<file path="src/rtl/multi_controller_manager.sv">
// multi_controller_manager: per-player GPIO synchronisation and debouncing,
// ADC-clock analog sampling, MMIO status word packing and a programmable
// per-player rumble/LED pattern engine driven by an MMIO command word.
module multi_controller_manager #(
    parameter int NUM_PLAYERS     = 2,
    parameter int DEBOUNCE_CYCLES = 16,
    parameter int RUMBLE_UNIT     = 2000000,
    parameter int CLK_DIV         = 16
) (
    input  logic                      fastClock,
    input  logic                      resetn,
    input  logic [16*NUM_PLAYERS-1:0] halfgpio,
    input  logic [2*NUM_PLAYERS-1:0]  halfoverflowgpio,
    input  logic [31:0]               mmioCmd,
    input  logic                      mmioCmdValid,
    output logic [32*NUM_PLAYERS-1:0] mmioBoardInput,
    output logic [NUM_PLAYERS-1:0]    ledMotorOut,
    output logic                      slowClock,
    output logic                      sampleStrobe
);

    localparam int DBW  = $clog2(DEBOUNCE_CYCLES + 1);
    localparam int DIVW = (CLK_DIV > 1) ? $clog2(CLK_DIV) : 1;
    localparam int DW   = $clog2(255 * RUMBLE_UNIT + 1);
    localparam logic [DW-1:0]   UNIT_W   = DW'(RUMBLE_UNIT);
    localparam logic [DBW-1:0]  DB_LIMIT = DBW'(DEBOUNCE_CYCLES);
    localparam logic [DIVW-1:0] DIV_LAST = DIVW'(CLK_DIV - 1);

    typedef enum logic [1:0] {
        ST_IDLE = 2'd0,
        ST_ON   = 2'd1,
        ST_OFF  = 2'd2
    } rumbleState_t;

    // Last timer value of a phase: a zero unit count still lasts one unit.
    function automatic logic [DW-1:0] phaseLast(input logic [7:0] units);
        logic [DW-1:0] w_units;
        w_units = (units == 8'd0) ? DW'(1) : DW'(units);
        return w_units * UNIT_W - DW'(1);
    endfunction

    logic [16*NUM_PLAYERS-1:0] r_gpioMeta;
    logic [16*NUM_PLAYERS-1:0] r_gpioSync;
    logic [2*NUM_PLAYERS-1:0]  r_ovfMeta;
    logic [2*NUM_PLAYERS-1:0]  r_ovfSync;

    // Two-flop synchroniser on every GPIO input bit.
    always_ff @(posedge fastClock or negedge resetn) begin
        if (!resetn) begin
            r_gpioMeta <= '0;
            r_gpioSync <= '0;
            r_ovfMeta  <= '0;
            r_ovfSync  <= '0;
        end else begin
            r_gpioMeta <= halfgpio;
            r_gpioSync <= r_gpioMeta;
            r_ovfMeta  <= halfoverflowgpio;
            r_ovfSync  <= r_ovfMeta;
        end
    end

    logic [DIVW-1:0] r_divCnt;
    logic            r_slowClock;
    logic            r_sampleStrobe;
    logic            w_slowRise;

    assign w_slowRise = (r_divCnt == DIV_LAST) && !r_slowClock;

    // ADC clock divider: toggles at terminal count, strobe marks each rise.
    always_ff @(posedge fastClock or negedge resetn) begin
        if (!resetn) begin
            r_divCnt       <= '0;
            r_slowClock    <= 1'b0;
            r_sampleStrobe <= 1'b0;
        end else begin
            if (r_divCnt == DIV_LAST) begin
                r_divCnt    <= '0;
                r_slowClock <= ~r_slowClock;
            end else begin
                r_divCnt <= r_divCnt + DIVW'(1);
            end
            r_sampleStrobe <= w_slowRise;
        end
    end

    assign slowClock    = r_slowClock;
    assign sampleStrobe = r_sampleStrobe;

    logic [7:0] w_cmdIdx;
    logic [3:0] w_cmdCount;
    logic [7:0] w_cmdOn;
    logic [7:0] w_cmdOff;
    logic       w_unusedCmdBits;

    assign w_cmdIdx        = mmioCmd[7:0];
    assign w_cmdCount      = mmioCmd[11:8];
    assign w_cmdOn         = mmioCmd[19:12];
    assign w_cmdOff        = mmioCmd[27:20];
    assign w_unusedCmdBits = ^mmioCmd[31:28];

    for (genvar p = 0; p < NUM_PLAYERS; p++) begin : g_player
        logic [9:0]    w_raw;
        logic [9:0]    w_deb;
        logic [7:0]    r_analog;
        rumbleState_t  r_state;
        rumbleState_t  w_nextState;
        logic [3:0]    r_remaining;
        logic [3:0]    w_nextRemaining;
        logic [DW-1:0] r_timer;
        logic [DW-1:0] w_nextTimer;
        logic [7:0]    r_onUnits;
        logic [7:0]    w_nextOnUnits;
        logic [7:0]    r_offUnits;
        logic [7:0]    w_nextOffUnits;
        logic          r_led;
        logic          r_busy;
        logic          w_ledDrive;
        logic          w_busyDrive;
        logic          w_cmdHit;

        assign w_raw    = {r_ovfSync[2*p +: 2], r_gpioSync[16*p+8 +: 4], r_gpioSync[16*p +: 4]};
        assign w_cmdHit = mmioCmdValid && (w_cmdIdx == 8'(p));

        for (genvar b = 0; b < 10; b++) begin : g_bit
            logic [DBW-1:0] r_cnt;
            logic           r_debBit;

            // Accept a new level only after it has differed for the full debounce window.
            always_ff @(posedge fastClock or negedge resetn) begin
                if (!resetn) begin
                    r_cnt    <= '0;
                    r_debBit <= 1'b0;
                end else if (w_raw[b] == r_debBit) begin
                    r_cnt <= '0;
                end else if (r_cnt == DB_LIMIT) begin
                    r_debBit <= w_raw[b];
                    r_cnt    <= '0;
                end else begin
                    r_cnt <= r_cnt + DBW'(1);
                end
            end

            assign w_deb[b] = r_debBit;
        end

        // Capture the stick nibbles {y, x} on each ADC clock rise.
        always_ff @(posedge fastClock or negedge resetn) begin
            if (!resetn) begin
                r_analog <= '0;
            end else if (w_slowRise) begin
                r_analog <= {r_gpioSync[16*p+12 +: 4], r_gpioSync[16*p+4 +: 4]};
            end
        end

        // Rumble state register plus registered motor and busy outputs.
        always_ff @(posedge fastClock or negedge resetn) begin
            if (!resetn) begin
                r_state     <= ST_IDLE;
                r_remaining <= '0;
                r_timer     <= '0;
                r_onUnits   <= '0;
                r_offUnits  <= '0;
                r_led       <= 1'b0;
                r_busy      <= 1'b0;
            end else begin
                r_state     <= w_nextState;
                r_remaining <= w_nextRemaining;
                r_timer     <= w_nextTimer;
                r_onUnits   <= w_nextOnUnits;
                r_offUnits  <= w_nextOffUnits;
                r_led       <= w_ledDrive;
                r_busy      <= w_busyDrive;
            end
        end

        // Next-state logic: an accepted command always overrides phase sequencing.
        always_comb begin
            w_nextState     = r_state;
            w_nextRemaining = r_remaining;
            w_nextTimer     = r_timer;
            w_nextOnUnits   = r_onUnits;
            w_nextOffUnits  = r_offUnits;
            if (w_cmdHit) begin
                w_nextOnUnits  = w_cmdOn;
                w_nextOffUnits = w_cmdOff;
                if (w_cmdCount == 4'd0) begin
                    w_nextState     = ST_IDLE;
                    w_nextRemaining = '0;
                    w_nextTimer     = '0;
                end else begin
                    w_nextState     = ST_ON;
                    w_nextRemaining = w_cmdCount;
                    w_nextTimer     = phaseLast(w_cmdOn);
                end
            end else begin
                case (r_state)
                    ST_ON: begin
                        if (r_timer == '0) begin
                            w_nextRemaining = r_remaining - 4'd1;
                            if (r_remaining == 4'd1) begin
                                w_nextState = ST_IDLE;
                            end else begin
                                w_nextState = ST_OFF;
                                w_nextTimer = phaseLast(r_offUnits);
                            end
                        end else begin
                            w_nextTimer = r_timer - DW'(1);
                        end
                    end
                    ST_OFF: begin
                        if (r_timer == '0) begin
                            w_nextState = ST_ON;
                            w_nextTimer = phaseLast(r_onUnits);
                        end else begin
                            w_nextTimer = r_timer - DW'(1);
                        end
                    end
                    default: begin
                        w_nextState = ST_IDLE;
                    end
                endcase
            end
        end

        // Output decode from the current state, registered one cycle later.
        always_comb begin
            w_ledDrive  = (r_state == ST_ON);
            w_busyDrive = (r_state != ST_IDLE);
        end

        assign ledMotorOut[p] = r_led;
        assign mmioBoardInput[32*p +: 32] = {5'b0, r_busy, w_deb[9:8], w_deb[7:4], w_deb[3:0],
                                             r_analog[7:4], 4'b0, r_analog[3:0], 4'b0};
    end

endmodule
</file>
<file path="config.mk">
export PLATFORM = ihp-sg13g2
export DESIGN_NAME = multi_controller_manager
export DESIGN_NICKNAME = d
export VERILOG_FILES = /design/src/rtl/multi_controller_manager.sv
export SDC_FILE = /design/constraint.sdc
export NUM_CORES = 1
export LEC_CHECK = 0
export BUFFER_PORTS_ARGS = -buffer_cell sg13g2_buf_2
export CELL_PAD_IN_SITES_DETAIL_PLACEMENT = 0
export CELL_PAD_IN_SITES_GLOBAL_PLACEMENT = 2
export CORE_MARGIN = 20
export CORE_UTILIZATION = 43
export CTS_CLUSTER_SIZE = 8
export DETAILED_ROUTE_END_ITERATION = 10
export GPL_TIMING_DRIVEN = 0
export HOLD_SLACK_MARGIN = 0.08
export PLACE_DENSITY = 0.95
export SYNTH_ARGS = -nofsm -noshare
export SYNTH_HDL_FRONTEND = slang
export SYNTH_SLANG_ARGS = --single-unit
export TNS_END_PERCENT = 1
</file>
<file path="constraint.sdc">
create_clock -name fastClock -period 5.77 [get_ports fastClock]
set_input_delay 1.154 -clock fastClock [delete_from_list [all_inputs] [get_ports fastClock]]
set_output_delay 1.154 -clock fastClock [all_outputs]
set_load 0.1 [all_outputs]
</file>
# Word-level counts from Yosys, hierarchy flattened
# Index checks and enable logic that the tools add are counted.
# op_classes
addsub,30
mul,5
eq_ne,54
mux,75
n_bitwise,21
n_reduce_logical,47
# op_table
cell,n
29-bit 2-to-1 mux,9
29-bit by 1-bit subtractor with 29-bit output (second input constant),7
5-bit 2-to-1 mux,40
29-bit one-hot mux with 2 select lines,2
8-bit by 14-bit multiplier with 22-bit output (second input constant),5
5-bit by 1-bit adder with 5-bit output (second input constant),20
5-bit == test (second input constant),20
29-bit logical NOT,2
2-bit AND reduction,26
8-bit logical NOT,6
8-bit 2-to-1 mux,5
4-bit 2-to-1 mux,8
1-bit inverter,21
1-bit == test,20
2-bit 2-to-1 mux,8
2-bit nonzero test,6
4-bit by 1-bit == test with 1-bit output (second input constant),2
8-bit by 1-bit == test with 1-bit output (second input constant),1
4-bit != test (second input constant),2
2-bit one-hot mux with 2 select lines,2
4-bit by 1-bit subtractor with 4-bit output (second input constant),2
3-bit by 1-bit != test with 1-bit output (second input constant),2
3-bit != test (second input constant),2
3-bit nonzero test,2
8 further kinds,12
# word_totals
ff_bits,320
input_bits,71

# Logic depth before layout (Yosys ltp)
# Gate-level depths: netlist (run 1).
# logic_depth
ltp_word,8
mapped_depth,17
mapped_depth_nobuf,11

# Worst setup path after synthesis (run 1)
# No wires, ideal clock.
# synth_timing
path_kind,input to register
startpoint,input port mmioCmd[17]
endpoint,register g_player[0].r_timer[26]
arrival_time_ns,2.794
t_required_ns,5.643
slack_ns,2.849
cell_stages,14
path_buffers,3
cell_sequence,buf_2 > xor2_1 > buf_1 > mux2_1 > a22oi_1 > buf_1 > xnor2_1 > or4_1 > a22oi_1 > a22oi_1 > nand3_1 > mux2_1 > a221oi_1 > a22oi_1
# synth_via
elab_chain_cells,6
# synth_rtl
element,line_no,source
from (decl),14,"input logic [31:0] mmioCmd,"
8-bit logical NOT,38,w_units = (units == 8'd0) ? DW'(1) : DW'(units);
8-bit 2-to-1 mux *,38,
8-bit by 14-bit multiplier with 22-bit output *,39,return w_units * UNIT_W - DW'(1);
29-bit by 1-bit subtractor with 29-bit output *,39,
29-bit 2-to-1 mux *,186,if (w_cmdCount == 4'd0) begin
29-bit 2-to-1 mux *,183,if (w_cmdHit) begin
to (signal assigned),168,r_timer <= w_nextTimer;
to (decl),109,logic [DW-1:0] r_timer;
# Every way passes the cells marked *; elsewhere a longest branch is shown, timed or not.
# A chain may end at the register's enable or synchronous reset.

# Final worst setup path (run 1)
# layout_timing
startpoint,input port mmioCmd[14]
endpoint,register g_player[0].r_timer[18]
# Same word-level chain as after synthesis.

==> results of run 1 <==
[layout make-up]
class / instances / area [um2] / area share (%)
timing repair buffer: 377 / 2920 / 5.40
inverter: 113 / 621 / 1.15
multi-input combinational: 2771 / 28200 / 52.1
buffer: 480 / 4220 / 7.81
sequential: 320 / 15700 / 29.0
clock buffer: 49 / 2220 / 4.12
tie: 26 / 189 / 0.349
[worst register-to-register path, stage by stage (launching register included)]
cell and delay [ns]:
dfrbpq_1 0.17, buf_4 0.08, or4_1 0.21, buf_4 0.09, nor4_2 0.29, and4_1 0.23, buf_2 0.11, and2_1 0.10
buf_2 0.09, and2_1 0.11, buf_8 0.08, buf_1 0.18, nor2_1 0.12, nor4_2 0.19, buf_8 0.12, buf_1 0.22
buf_8 0.14, buf_1 0.20, buf_4 0.17, buf_1 0.24, o21ai_1 0.12
[per-layer routing]
metal	routed length [um]	track usage [%]	up-vias
Metal1	-	-	13700
Metal3	61500	19.8	941
Metal5	179	0	-
Metal2	59300	25.7	13000
Metal4	6470	0.473	18
[how the worst max path moves through the flow]
| stage | from | end | slack, ns |
|---|---|---|---|
| 6_report | mmioCmd[14] | g_player[0].r_timer[18] | 1.69 |
| 4_1_cts | mmioCmd[14] | g_player[0].r_timer[18] | 1.81 |
| 5_1_grt | mmioCmd[14] | g_player[0].r_timer[18] | 1.53 |
| 3_5_place_dp | mmioCmd[14] | g_player[0].r_timer[18] | 1.49 |
| 2_1_floorplan | mmioCmd[17] | g_player[0].r_timer[26] | 2.85 |
| 3_3_place_gp | resetn | g_player[1].r_offUnits[2] | 0.37 |
[flip-flops by register name (all words and copies together) (netlist names), 8 cells and up]
name                     count
g_player.g_bit.r_cnt       100
g_player.r_timer            58
r_gpioMeta                  32
r_gpioSync                  32
g_player.g_bit.r_debBit     20
g_player.r_analog           16
g_player.r_offUnits         16
g_player.r_onUnits          16
g_player.r_remaining         8
[cell families (layout without fill, tap and decap cells)]
family,count (synthesis),count (layout),share of synthesized area [%]
and+or+nand+nor,1448,1448,26.0
AOI/OAI and AO/OA,914,914,18.8
buffers and inverters,593,1019,9.94
DFF,320,320,32.2
xor gates and xnor gates,311,311,9.27
muxes,98,98,3.69
other,1,26,0.0149
[metrics by stage]
| step | instance area, um2 | worst slack [ns] |
|---|---|---|
| finish | 54000 | 1.69 |
| global placement | 49800 | 0.365 |
| detailed placement | 51800 | 1.49 |
| CTS | 54000 | 1.81 |
| global route | 54000 | 1.53 |
| floorplan | 48900 | 2.85 |
[where the power goes]
part	internal, mW	switching (mW)
registers	3.23	0.0706
clock network	1.24	0.683
logic	0.826	1.36
total	5.29	2.12
[cells in the final DEF (no fill, tap or decap), types with 18 or more instances in the layout]
cell type / synthesis / routed
buf_16: 2 / 51
and3_1: 22 / 22
nor4_1: 57 / 57
nand3_1: 142 / 142
xor2_1: 106 / 106
a21o_1: 66 / 66
nand4_1: 32 / 32
a221oi_1: 77 / 77
a21oi_1: 258 / 258
nand2b_1: 83 / 83
buf_1: 314 / 591
nor2b_1: 101 / 101
and2_1: 93 / 93
a22oi_1: 118 / 118
or3_1: 36 / 36
dfrbpq_1: 320 / 320
xnor2_1: 205 / 205
nor2_1: 354 / 354
buf_4: 40 / 40
nand2_1: 287 / 287
tielo: 1 / 26
nor3_1: 134 / 134
nand3b_1: 22 / 22
o21ai_1: 393 / 393
buf_2: 114 / 214
mux2_1: 97 / 97
or4_1: 18 / 18
or2_1: 45 / 45
inv_1: 110 / 110
==> impl_metrics.py, run 1 <==
metrics = {
    "critical_path": {
        "start_kind": "primary input",
        "worstPathMaxFanout": 8,
        "required_ns": 5.92,
        "crit_path_end_kind": "flop",
        "reg2regPathDepth": 20,
        "crit_top_cell": "buf_1",
        "timing.rr.start": "g_player[1].r_timer[0]",
        "cp_slowest_cell": "buf_1",
        "worstPathCellList": "buf_2, buf_4, buf_1, buf_4, buf_1, buf_4, buf_1, buf_2, buf_1, buf_1, buf_1, a21oi_1, a21oi_1, xor2_1, nand3_1, a221oi_1, mux2_1, nand3_1, o21ai_1",
        "critPathTopFamily": "buffers and inverters",
        "worst-path-stages": 19,
        "path_buf_inv": 11,
        "worst_path_largest_cell_delay_ns": 0.29,
        "rr_endpoint": "g_player[1].r_timer[9]",
        "critPathKind": "in2reg",
        "reg2reg_slack_ns": 2.36,
        "arrival_ns": 4.23,
    },
    "cells_and_area": {
        "area_growth_pct": 10.9,
        "n_antenna_cell": 0,
        "n_fill_cell": 6875,
        "drive_above_1_share_pct": 8.10,
        "final_util_pct": 48.3,
        "fin_cells": 4136,
        "nets": 4209,
    },
    "floorplan": {
        "core_mm2": 0.112,
        "pin_count": 139,
        "core.rowCount": 88,
        "die_w_um": 376,
        "die_area_mm2": 0.142,
        "nWellTaps": 0,
        "die_h_um": 376,
        "start_util_pct": 43.6,
    },
    "worst_hold_path": {
        "hold-path-cell-count": 0,
        "min_to": "r_gpioSync[11]",
        "min_from": "r_gpioMeta[11]",
        "hold_path.class": "reg2reg",
    },
    "synthesis": {
        "synth_seq_cells": 320,
        "synth_most_common_cell": "o21ai_1",
        "syn-cell-area_mm2": 0.0487,
        "synth_warnings": 1,
        "syn_inst": 3685,
        "synth_common_cells": "393 x o21ai_1, 354 x nor2_1, 320 x dfrbpq_1",
        "synthFlopType": "dfrbpq_1",
        "yosysTopAreaCellShare_pct": 32.2,
        "ys_top_cells_by_area": "dfrbpq_1 32%, o21ai_1 7.3%, xnor2_1 6.1%",
        "ys_types": 38,
        "synth_area_per_cell_um2": 13.2,
        "synth_top_cell_by_area": "dfrbpq_1",
        "synth_seq_area_share_pct": 32.2,
    },
    "sta": {
        "fin_crit_sh_pct": 70.7,
        "clock_skew_ns": 0.0126,
        "drv_fanout": 0,
        "min_period_ns": 4.08,
        "hold_violations": 0,
        "max_freq_mhz": 245,
        "slew_headroom_pct": 66.3,
        "whs_ns": 0.182,
        "finalSetupTns_ns": 0,
        "grt_setup_unrepaired": "false",
        "tightest_slew_ns": 0.845,
        "setup_viol": 0,
        "slew_violations": 0,
    },
    "clock_tree": {
        "cts_setup_buffers": 0,
        "cts.clk_slew.worst_paths_ns": 0.03,
        "cts_resized": 0,
        "cts_tree": "done",
        "cts_max_level": 3,
        "hold_buffers": 0,
        "clockBufferDepth": 3,
        "cts_buffers": 49,
        "cts-root-buf": "buf_16",
        "cts_sinks": 320,
        "clock_latency_ns": 0.28,
    },
    "status": {
        "status": "finished clean",
    },
    "route": {
        "ant_nets": 0,
        "wl_um": 127000,
        "post_drt_wl_per_cell_um": 30.8,
        "vias_per_cell": 6.68,
        "vias": 27600,
        "route.detailed.drc": 0,
        "drt-pass1-iter-count": 5,
        "first_iter_violations": 1724,
    },
    "place": {
        "routabilityCongestion": 0.529,
        "dp_hpwl_um": 102000,
        "place_inst": 4087,
        "port_buffers": 100,
    },
    "power": {
        "max-vdd-ir-drop_v": 0.00428,
        "total_power_mw": 7.41,
        "leakagePower_nw": 3850,
        "power.density_mw_per_mm2": 137,
    },
    "job": {
        "cap_violations": 0,
    },
    "grt": {
        "antenna_found_initial": 0,
        "grt_use_total_pct": 11.4,
        "grt_overflow_total": 0,
        "grt_max_degree": 9,
        "grt_pass1_vias": 27700,
        "grt_first_pass_wirelength_um": 193000,
    },
}
Note: power is estimated with default switching activity, not from simulation.
==> run 2: changes to the inputs <==
--- a/config.mk
+++ b/config.mk
@@ -9,12 +9,12 @@
 export CELL_PAD_IN_SITES_DETAIL_PLACEMENT = 0
 export CELL_PAD_IN_SITES_GLOBAL_PLACEMENT = 2
 export CORE_MARGIN = 20
-export CORE_UTILIZATION = 43
+export CORE_UTILIZATION = 36
 export CTS_CLUSTER_SIZE = 8
 export DETAILED_ROUTE_END_ITERATION = 10
 export GPL_TIMING_DRIVEN = 0
 export HOLD_SLACK_MARGIN = 0.08
-export PLACE_DENSITY = 0.95
+export PLACE_DENSITY = 0.9
 export SYNTH_ARGS = -nofsm -noshare
 export SYNTH_HDL_FRONTEND = slang
 export SYNTH_SLANG_ARGS = --single-unit
==> constraint.sdc (replaced) <==
create_clock -name fastClock -period 3.4 [get_ports fastClock]
set_input_delay 0.68 -clock fastClock [delete_from_list [all_inputs] [get_ports fastClock]]
set_output_delay 0.68 -clock fastClock [all_outputs]
set_load 0.1 [all_outputs]
==> impl_metrics.py, run 2 (synthesis results as in run 1) <==
metrics = {
    "worst_hold_path": {
        "min_from": "r_gpioMeta[20]",
        "hold_path.class": "reg2reg",
    },
    "grt": {
        "grt_use_total_pct": 9.79,
        "grt_pass1_vias": 27500,
        "antenna_found_initial": 3,
        "grt_max_degree": 9,
        "grt_first_pass_wirelength_um": 194000,
        "grt_overflow_total": 0,
    },
    "floorplan": {
        "start_util_pct": 36.5,
        "die_h_um": 408,
        "pin_count": 139,
        "nWellTaps": 0,
        "die_area_mm2": 0.166,
        "core.rowCount": 96,
        "core_mm2": 0.133,
        "die_w_um": 408,
    },
    "place": {
        "port_buffers": 100,
        "place_inst": 4091,
        "dp_hpwl_um": 104000,
        "routabilityCongestion": 0.509,
    },
    "cells_and_area": {
        "n_fill_cell": 8516,
        "final_common_cell": "buf_1",
        "n_antenna_cell": 0,
        "drive_above_1_share_pct": 8.32,
        "top_register": "g_player.g_bit.r_cnt",
        "nets": 4219,
        "area_growth_pct": 11.1,
        "fin_cells": 4146,
        "largest_register_ffs": 100,
        "top_regs": "g_player.g_bit.r_cnt: 100 flops, g_player.r_timer: 58 flops",
        "final_cell_mix": "593 x buf_1, 393 x o21ai_1, 354 x nor2_1, 320 x dfrbpq_1, 287 x nand2_1",
    },
    "sta": {
        "max_freq_mhz": 302,
        "grt_setup_unrepaired": "true",
        "min_period_ns": 3.32,
        "tightest_slew_ns": 0.699,
        "setup_viol": 0,
        "slew_violations": 0,
        "drv_fanout": 0,
        "slew_headroom_pct": 72.1,
        "clock_skew_ns": 0.0250,
        "hold_violations": 0,
        "fin_crit_sh_pct": 97.5,
        "whs_ns": 0.188,
    },
    "critical_path": {
        "arrival_ns": 3.46,
        "worst_path_largest_cell_delay_ns": 0.19,
        "start_kind": "primary input",
        "crit_top_cell": "buf_2",
        "timing.rr.start": "g_player[1].r_timer[1]",
        "worstPathCellList": "buf_2, buf_4, buf_1, buf_4, buf_1, buf_4, buf_1, buf_2, buf_2, buf_2, buf_2, a21oi_1, a21oi_2, xor2_1, nand3_1, a221oi_1, buf_2, mux2_1, nand3_1, o21ai_1",
        "critPathKind": "in2reg",
        "worstPathMaxFanout": 8,
        "required_ns": 3.54,
        "critPathTopFamily": "buffers and inverters",
        "crit_start": "mmioCmd[14]",
        "cp_slowest_cell": "buf_2",
        "path_buf_inv": 12,
        "crit_path_end_kind": "flop",
    },
    "clock_tree": {
        "clock_latency_ns": 0.29,
        "cts.clk_slew.worst_paths_ns": 0.03,
        "cts-root-buf": "buf_16",
        "cts_sinks": 320,
        "cts_max_level": 3,
        "cts_buffers": 49,
        "cts_tree": "done",
        "clockBufferDepth": 3,
    },
    "route": {
        "dr_wl_metal4_um": 7330,
        "vias": 27800,
        "wl_um": 129000,
        "route.detailed.drc": 0,
        "ant_nets": 0,
        "vias_per_cell": 6.69,
        "drt-pass1-iter-count": 5,
        "post_drt_wl_per_cell_um": 31.2,
        "first_iter_violations": 1982,
        "wl_metal2_um": 59600,
        "metal3WireLength_um": 62500,
    },
    "power": {
        "max-vdd-ir-drop_v": 0.00573,
        "power.density_mw_per_mm2": 233,
        "leakagePower_nw": 5190,
    },
    "job": {
        "cap_violations": 0,
    },
    "status": {
        "status": "finished clean",
    },
}
-- run 2: cell types whose count changed in the layout (fill, tap and decap cells not counted), sizes merged --
cell,before,now
buf,906,916
-- run 2: worst paths after layout --
check                      cells past startpoint  slack, ns                       endpoint
setup / recovery                              20       0.08        g_player[0].r_timer[18]
hold / removal                                 0       0.19                 r_gpioSync[20]
setup reg to reg                              21       0.15        g_player[1].r_timer[24]
hold reg to reg                                0       0.19                 r_gpioSync[20]
max in group asynchronous                      7       1.35  g_player[1].g_bit[2].r_cnt[0]
min in group asynchronous                      3       1.13              g_player[1].r_led
-- run 2: repair_timing --
item,in CTS,in global routing
pin swaps,1,2
endpoints found under the setup margin,2,17
resized for setup,2,6
hold buffers,0,0
setup buffers,1,5
-- run 2: layout make-up --
| cell class | instances | area (um2) | share of cell area, % |
|---|---|---|---|
| plain buffers | 480 | 4220 | 7.80 |
| tie cells | 26 | 189 | 0.349 |
| inverters | 113 | 621 | 1.15 |
| clock buffers | 49 | 2220 | 4.11 |
| repair buffers | 387 | 3000 | 5.55 |
| multi-input cells | 2771 | 28200 | 52.1 |
| flip-flops and latches | 320 | 15700 | 29.0 |
-- run 2: power breakdown --
part | switching (mW) | internal (mW)
Sequential | 0.120 | 5.48
Combinational | 2.31 | 1.41
Clock | 1.16 | 2.10
-- run 2: metal layers --
metal	up-vias	part of all wire (%)	GRT usage [%]
Metal5	-	0.12	0
Metal4	29	5.7	0.252
Metal3	1067	48	17.1
Metal2	13000	46	22.3
Metal1	13700	-	-
-- run 2: stage by stage --
step | TNS, ns | area (um2) | setup slack, ns | power, mW | util, %
2_1_floorplan | 0 | 48900 | 0.953 | 8.24 | -
3_3_place_gp | -453.05 | 49800 | -1.67 | 9.23 | 37.4
3_5_place_dp | -3.38 | 51800 | -0.634 | 9.28 | 38.9
4_1_cts | 0 | 54100 | 0.0465 | 12.6 | 40.6
5_1_grt | -0.0173 | 54100 | -0.0173 | 13.1 | 40.6
6_report | 0 | 54100 | 0.0836 | 12.6 | 40.6
